$ cat src/rtl/btb_predictor.sv
// Direct-mapped branch target buffer with saturating direction counters and mispredict/redirect logic.
// Optional resolved-update and mispredict statistics are built when BTB_STATS_EN is defined.
module btb_predictor #(
    parameter int ENTRIES = 16,
    parameter int CNT_W   = 2,
    parameter int PC_W    = 32
) (
    input  logic            CLK,
    input  logic            RST,
    input  logic [PC_W-1:0] fetch_pc,
    output logic            pred_taken,
    output logic [PC_W-1:0] pred_target,
    input  logic            upd_en,
    input  logic [PC_W-1:0] upd_pc,
    input  logic            upd_taken,
    input  logic [PC_W-1:0] upd_target,
    input  logic            upd_is_jump,
    input  logic            upd_pred_taken,
    input  logic [PC_W-1:0] upd_pred_target,
    input  logic            flush_all,
    output logic            mispredict,
    output logic [PC_W-1:0] correct_pc,
    output logic [31:0]     stat_updates,
    output logic [31:0]     stat_mispredicts
);
    localparam int IDX_W = $clog2(ENTRIES);
    localparam int TAG_W = PC_W - IDX_W - 2;
    localparam logic [CNT_W-1:0] CNT_MAX  = {CNT_W{1'b1}};
    localparam logic [CNT_W-1:0] CNT_WEAK = CNT_W'(1) << (CNT_W - 1);

    logic             valid_q  [ENTRIES];
    logic [TAG_W-1:0] tag_q    [ENTRIES];
    logic [PC_W-1:0]  target_q [ENTRIES];
    logic [CNT_W-1:0] cnt_q    [ENTRIES];

    logic [IDX_W-1:0] fetch_idx, upd_idx;
    logic [TAG_W-1:0] fetch_tag, upd_tag;
    logic             fetch_hit, upd_hit;
    logic [1:0]       unused_fetch_lsb;

    assign fetch_idx        = fetch_pc[IDX_W+1:2];
    assign fetch_tag        = fetch_pc[PC_W-1:IDX_W+2];
    assign upd_idx          = upd_pc[IDX_W+1:2];
    assign upd_tag          = upd_pc[PC_W-1:IDX_W+2];
    assign unused_fetch_lsb = fetch_pc[1:0];

    // Lookup reads pre-edge contents; a same-cycle update is not bypassed.
    assign fetch_hit   = valid_q[fetch_idx] && (tag_q[fetch_idx] == fetch_tag);
    assign pred_taken  = fetch_hit && cnt_q[fetch_idx][CNT_W-1];
    assign pred_target = pred_taken ? target_q[fetch_idx] : '0;

    assign upd_hit = valid_q[upd_idx] && (tag_q[upd_idx] == upd_tag);

    assign mispredict = upd_en && ((upd_taken != upd_pred_taken) ||
                                   (upd_taken && (upd_target != upd_pred_target)));
    assign correct_pc = upd_taken ? upd_target : upd_pc + PC_W'(4);

    always_ff @(posedge CLK) begin
        if (RST) begin
            for (int i = 0; i < ENTRIES; i++) begin
                valid_q[i]  <= 1'b0;
                tag_q[i]    <= '0;
                target_q[i] <= '0;
                cnt_q[i]    <= '0;
            end
        end else if (flush_all) begin
            // Counters survive a flush; only the valid bits are dropped.
            for (int i = 0; i < ENTRIES; i++) begin
                valid_q[i] <= 1'b0;
            end
        end else if (upd_en) begin
            if (upd_hit) begin
                if (upd_is_jump) begin
                    cnt_q[upd_idx]    <= CNT_MAX;
                    target_q[upd_idx] <= upd_target;
                end else if (upd_taken) begin
                    if (cnt_q[upd_idx] != CNT_MAX) cnt_q[upd_idx] <= cnt_q[upd_idx] + CNT_W'(1);
                    target_q[upd_idx] <= upd_target;
                end else if (cnt_q[upd_idx] != '0) begin
                    cnt_q[upd_idx] <= cnt_q[upd_idx] - CNT_W'(1);
                end
            end else if (upd_taken) begin
                valid_q[upd_idx]  <= 1'b1;
                tag_q[upd_idx]    <= upd_tag;
                target_q[upd_idx] <= upd_target;
                cnt_q[upd_idx]    <= upd_is_jump ? CNT_MAX : CNT_WEAK;
            end
        end
    end

`ifdef BTB_STATS_EN
    logic [31:0] upd_cnt_q, mis_cnt_q;

    always_ff @(posedge CLK) begin
        if (RST) begin
            upd_cnt_q <= '0;
            mis_cnt_q <= '0;
        end else begin
            if (upd_en && (upd_cnt_q != 32'hFFFF_FFFF)) upd_cnt_q <= upd_cnt_q + 32'd1;
            if (mispredict && (mis_cnt_q != 32'hFFFF_FFFF)) mis_cnt_q <= mis_cnt_q + 32'd1;
        end
    end

    assign stat_updates     = upd_cnt_q;
    assign stat_mispredicts = mis_cnt_q;
`else
    assign stat_updates     = '0;
    assign stat_mispredicts = '0;
`endif

endmodule

$ cat config.mk
export PLATFORM = ihp-sg13g2
export DESIGN_NAME = btb_predictor
export DESIGN_NICKNAME = d
export VERILOG_FILES = /design/src/rtl/btb_predictor.sv
export SDC_FILE = /design/constraint.sdc
export NUM_CORES = 2
export LEC_CHECK = 0
export BUFFER_PORTS_ARGS = -buffer_cell sg13g2_buf_2
export CAP_MARGIN = 20
export CORE_ASPECT_RATIO = 0.8
export CORE_MARGIN = 35
export CORE_UTILIZATION = 55
export DETAILED_ROUTE_END_ITERATION = 6
export PLACE_DENSITY = 0.75
export SLEW_MARGIN = 20
export SYNTH_ARGS = -nofsm -noshare
export SYNTH_HDL_FRONTEND = slang
export SYNTH_SLANG_ARGS = --single-unit
$ cat constraint.sdc
create_clock -name CLK -period 2.8 [get_ports CLK]
set_input_delay 0.42 -clock CLK [delete_from_list [all_inputs] [get_ports CLK]]
set_output_delay 0.42 -clock CLK [all_outputs]
set_load 0.02 [all_outputs]
# Word-level counts from Yosys, hierarchy flattened
# Memory sizes are Yosys's and may differ from the RTL's.
# Cells that the tools add are included.
# word_totals
register_bits	0
input_bits	135
ramBits	976
output_inout_bits	130
n_memories	4
# memory_table
name	depth	word_bits	rd	rd_clocked_by_memory_dff	write_ports	line_no	text
target_q	16	32	1	0	16	33	logic [PC_W-1:0] target_q [ENTRIES];
tag_q	16	26	2	0	16	32	logic [TAG_W-1:0] tag_q [ENTRIES];
cnt_q	16	2	2	0	16	34	logic [CNT_W-1:0] cnt_q [ENTRIES];
valid_q	16	1	2	0	16	31	logic valid_q [ENTRIES];
# op_classes
eq_ne	5
n_addsub	3
muxes	75
n_reduce_logical	11
bitwise_logic	21
# op_table
op	n
32-bit two-way mux	5
1-bit two-way mux	61
26-bit equality test	2
32-bit by 3-bit adder with 32-bit output, second input constant	1
32-bit != test	1
32-bit OR reduction	1
26-bit two-way mux	1
26-bit OR reduction	1
1-bit bitwise OR	21
4-bit two-way mux	4
2-bit two-way mux	4
1-bit logical AND	5
2-bit by 1-bit adder with 2-bit output, second input constant	1
2-bit != test, second input constant	1
2-bit nonzero test	1
2-bit OR reduction	1
2-bit by 1-bit subtractor with 2-bit output, second input constant	1
1-bit logical OR	1
1-bit != test	1
1-bit OR reduction	1

# Longest topological paths before layout
# An unclocked memory read counts as a cell.
# depth
depth_word	15
mapped_depth	20
depth_no_buf	10

# Least setup slack after synthesis
# Ideal clock, no wire load.
# synth_path
path_type	input-to-output
start	input port upd_pc[4]
end	output port correct_pc[30]
path_stages	16
t_arrival_ns	2.524
path_slack_ns	-0.144
required_time_ns	2.380
cell_sequence	buf_16 > buf_16 > buf_16 > and4_1 > buf_8 > and4_1 > buf_8 > and4_1 > buf_8 > nand4_1 > nor4_2 > nand4_1 > nor2_2 > nand3_1 > xor2_1 > o21ai_1
# synth_via
elab_chain_cells	2
# synth_lines
element	line_no	text
start, declared	14	input logic [PC_W-1:0] upd_pc,
32-bit by 3-bit adder with 32-bit output	56	assign correct_pc = upd_taken ? upd_target : upd_pc + PC_W'(4);
32-bit two-way mux	56	
end, declared	22	output logic [PC_W-1:0] correct_pc,
# Every way passes these cells.

==> results.rst <==
.. list-table::
   :header-rows: 1

   * - Metric
     - Value
   * - Initial Util
     - 55.9%
   * - FF+latch count, synth
     - around 1000
   * - Number of instances in the synthesized netlist
     - 4775
   * - Site Rows
     - 101
   * - Die H
     - around 460 um
   * - Max VDD drop
     - 0.00585 V
   * - Remaining DRCs
     - 0
   * - Peak clock frequency supported by timing
     - around 350 MHz
   * - Buffer type at the clock tree root
     - sg13g2_buf_16
   * - Number of endpoints failing setup at the final stage
     - 12
   * - Proportion of layout cells with a drive suffix above 1
     - approximately an eighth
   * - Overall power consumption
     - 0.0350 W
   * - Most frequent cells after synthesis
     - sg13g2_mux2_1 (1032), sg13g2_nor2b_1 (1010), sg13g2_dfrbpq_1 (976)
   * - Well-tap cell count
     - 0
   * - DIE WIDTH
     - about 550 um
   * - Area growth syn-to-layout
     - 23.3%
   * - Final hold slack
     - between 0.2 and 0.25 ns
   * - Worst Hold Launch
     - upd_pc[27]
   * - Critical Path RT
     - between 3 and 4 ns
   * - Top fanout value on the critical path
     - 8
   * - CP max stage delay
     - 0.21 ns
   * - Hold buffers post-CTS
     - 0
   * - Failing checks
     - fanout limit, setup timing
   * - Startpoint types
     - input port
   * - Insertion delay to the later sink of the worst-skew pair
     - ~0.42 ns
   * - Result of the run
     - finished, violations left
   * - Data arrival at the endpoint of the critical path
     - 3.11 ns
   * - Post-layout utilization of the core
     - ~70%
   * - CP Launch Point
     - upd_pc[3]
   * - Placeable core region
     - 185000 um^2
   * - Cell Area, Synth
     - roughly 100000 um^2
   * - Die area
     - 254000 um^2
   * - Number of nets still failing antenna checks after routing
     - 0
   * - Seq/Total Area, Yosys
     - roughly 46%
   * - Setup repair after global routing missed its margin
     - yes
   * - Reported max-cap violation count
     - 0
   * - Critical-path cell with the highest stage delay
     - sg13g2_mux2_1
   * - Yosys warns
     - 1
   * - Beginning of the worst register-to-register path
     - tag_q[2][5]
   * - Wire length of the first global-routing pass
     - ~350 mm
   * - Hold Path Class
     - in -> reg
   * - Maximum number of pins on one net before global-route repair
     - 17
   * - Wire length reported by the detailed router
     - about 250 mm
   * - Count of pins on the block boundary
     - 265
   * - Pins over their fanout limit
     - 1
   * - Distinct cells, synth
     - 36
   * - Max Clock Skew
     - about 0.022 ns
   * - Placed cell area
     - around 120000 um^2
   * - Worst slew pin tran
     - about 0.55 ns
   * - CTS Buf Count
     - approximately 170
   * - Count of nets after finishing
     - approximately 6700
   * - Final critical-path required period
     - 2.82 ns
   * - Clock slew seen by the registers of the worst setup and hold paths
     - 0.02 ns
   * - Average cell area after synthesis
     - between 20 and 25 um^2
   * - Routed wire per std cell
     - 37.8 um
   * - Final design area excluding fillers
     - 128000 um^2
   * - Post-route setup slack
     - -0.0214 ns
   * - Worst Setup End Kind
     - register
   * - Fraction of the cycle the final worst path needs
     - 101%
   * - GR Util All Layers
     - approximately 12%
   * - Total leakage power
     - 4590 nW
   * - Antenna violations before repair
     - 1
   * - Power per Cell Area
     - roughly 270 nW/um^2
   * - Share of Yosys cell area claimed by the top area cell type
     - between 40% and 50%
   * - Worst Setup Path Type
     - in -> reg
   * - Final count of hold timing violations
     - 0
   * - Remaining global-route overflow
     - 0
   * - DR vias
     - ~41000
   * - Maximum number of buffers from clock root to sink
     - 4
   * - Most frequent cell after synthesis
     - sg13g2_mux2_1
   * - CTS sink cnt
     - about 980
   * - RePlAce Congestion
     - 0.549
   * - Post-place setup slack
     - -0.474 ns
   * - Pre-Repair DR Iteration Count
     - 5
   * - Max-slew violation count
     - 0
   * - Number of DRC markers after the initial detailed-route iteration
     - around 2700
   * - CTS tree
     - built
   * - Detailed placer's ending HPWL
     - 192 mm
   * - Number of I/O port buffers
     - about 200
   * - Via-per-instance ratio
     - 6.28
   * - Number of H-tree branching levels
     - 5
   * - Slew margin rel.
     - roughly 78%
   * - Number of global-route vias before repair
     - approximately 42000
   * - Main flop type after synthesis
     - sg13g2_dfrbpq_1
   * - Cells traversed along the worst timing path
     - buf_16 > buf_16 > buf_1 > buf_8 > buf_8 > buf_4 > buf_2 > mux2_1 > nand3_1 > nand4_1 > nor3_2 > nand4_1 > o21ai_1 > buf_2 > nand4_1 > o21ai_1 > buf_2 > buf_1 > nand2_1 > buf_2 > buf_4 > mux2_1
   * - Biggest area contributors in the synthesized netlist
     - sg13g2_dfrbpq_1 (46%), sg13g2_mux2_1 (18%), sg13g2_mux4_1 (14%), sg13g2_nor2b_1 (8.9%), sg13g2_buf_1 (2.8%)
   * - Largest area contributor in the synthesized netlist
     - sg13g2_dfrbpq_1
   * - Crit path top cell by count
     - sg13g2_buf_2
routing by layer:
metal / global-route usage [%] / wire length, um / part of all wire [%]
Metal5: 0.0591 / 395 / 0.16
Metal3: 19.2 / 107000 / 43
Metal4: 0.515 / 10500 / 4.3
Metal2: 29.8 / 129000 / 52
critical path, delay by kind of cell:
kind	cells	cell delay [ns]
multiplexers	2	0.36
buffers and inverters	12	1.26
AO/OA/AOI/OAI	2	0.31
AND/OR/NAND/NOR	6	0.74
layout make-up:
| class | instances | area (um^2) |
|---|---|---|
| clock buffer | 177 | 8030 |
| fill | 7889 | 57400 |
| antenna | 1 | 5.44 |
| tie | 1040 | 7550 |
| timing repair buffer | 1139 | 14300 |
| sequential | 976 | 47800 |
| multi-input combinational | 3168 | 49600 |
| inverter | 25 | 138 |
final timing paths:
kind         slack (ns)  cells after the start        endpoint
max reg2reg        0.18                     16  target_q[8][3]
max               -0.02                     22  target_q[8][3]
min                0.24                      2   tag_q[13][21]
min reg2reg        0.33                      1      valid_q[9]
power breakdown:
part | internal [W] | total, W | switching [W]
Combinational | 0.00106 | 0.00225 | 0.00119
Sequential | 0.0190 | 0.0190 | 0.0000240
Clock | 0.00920 | 0.0137 | 0.00454
placed cells by master (no fill, tap or decap), types with 47 or more instances in the layout:
cell type,n
sg13g2_buf_4,101
sg13g2_xor2_1,47
sg13g2_o21ai_1,155
sg13g2_mux2_1,1030
sg13g2_dfrbpq_1,971
sg13g2_nor2_1,64
sg13g2_nand2b_1,48
sg13g2_buf_8,166
sg13g2_nand2_1,111
sg13g2_nand3_1,58
sg13g2_tiehi,976
sg13g2_tielo,64
sg13g2_buf_2,272
sg13g2_mux4_1,367
sg13g2_buf_16,233
sg13g2_xnor2_1,63
sg13g2_buf_1,544
sg13g2_nor2b_1,985
through the flow:
stage	TNS, ns	std cells
6_report	-0.101	6526
5_1_grt	-10.28	6526
4_1_cts	-0.914	6512
3_5_place_dp	-354.71	6319
3_3_place_gp	-245.18	6318
2_1_floorplan	-0.0381	5813
state kept, by name, indices dropped and copies added (netlist names):
signal / cells
cnt_q: 32
tag_q: 416
target_q: 512
valid_q: 16
what timing repair did:
| action | in CTS | in global routing |
|---|---|---|
| setup buffers | 18 | 17 |
| resized for setup | 66 | 59 |
| endpoints found under the setup margin | 46 | 991 |
| pin swaps | 12 | 28 |
kinds of logic after synthesis:
kind of cell              Yosys count  share of synthesized area [%]
muxes                            1399                           31.6
and+or+nand+nor                  1417                           12.3
other                               2                         0.0140
AOI/OAI and AO/OA                 242                           2.31
DFF                               976                           46.2
buffers and inverters             629                           5.93
xor gates and xnor gates          110                           1.54
Power figures use the tool's default switching activity.
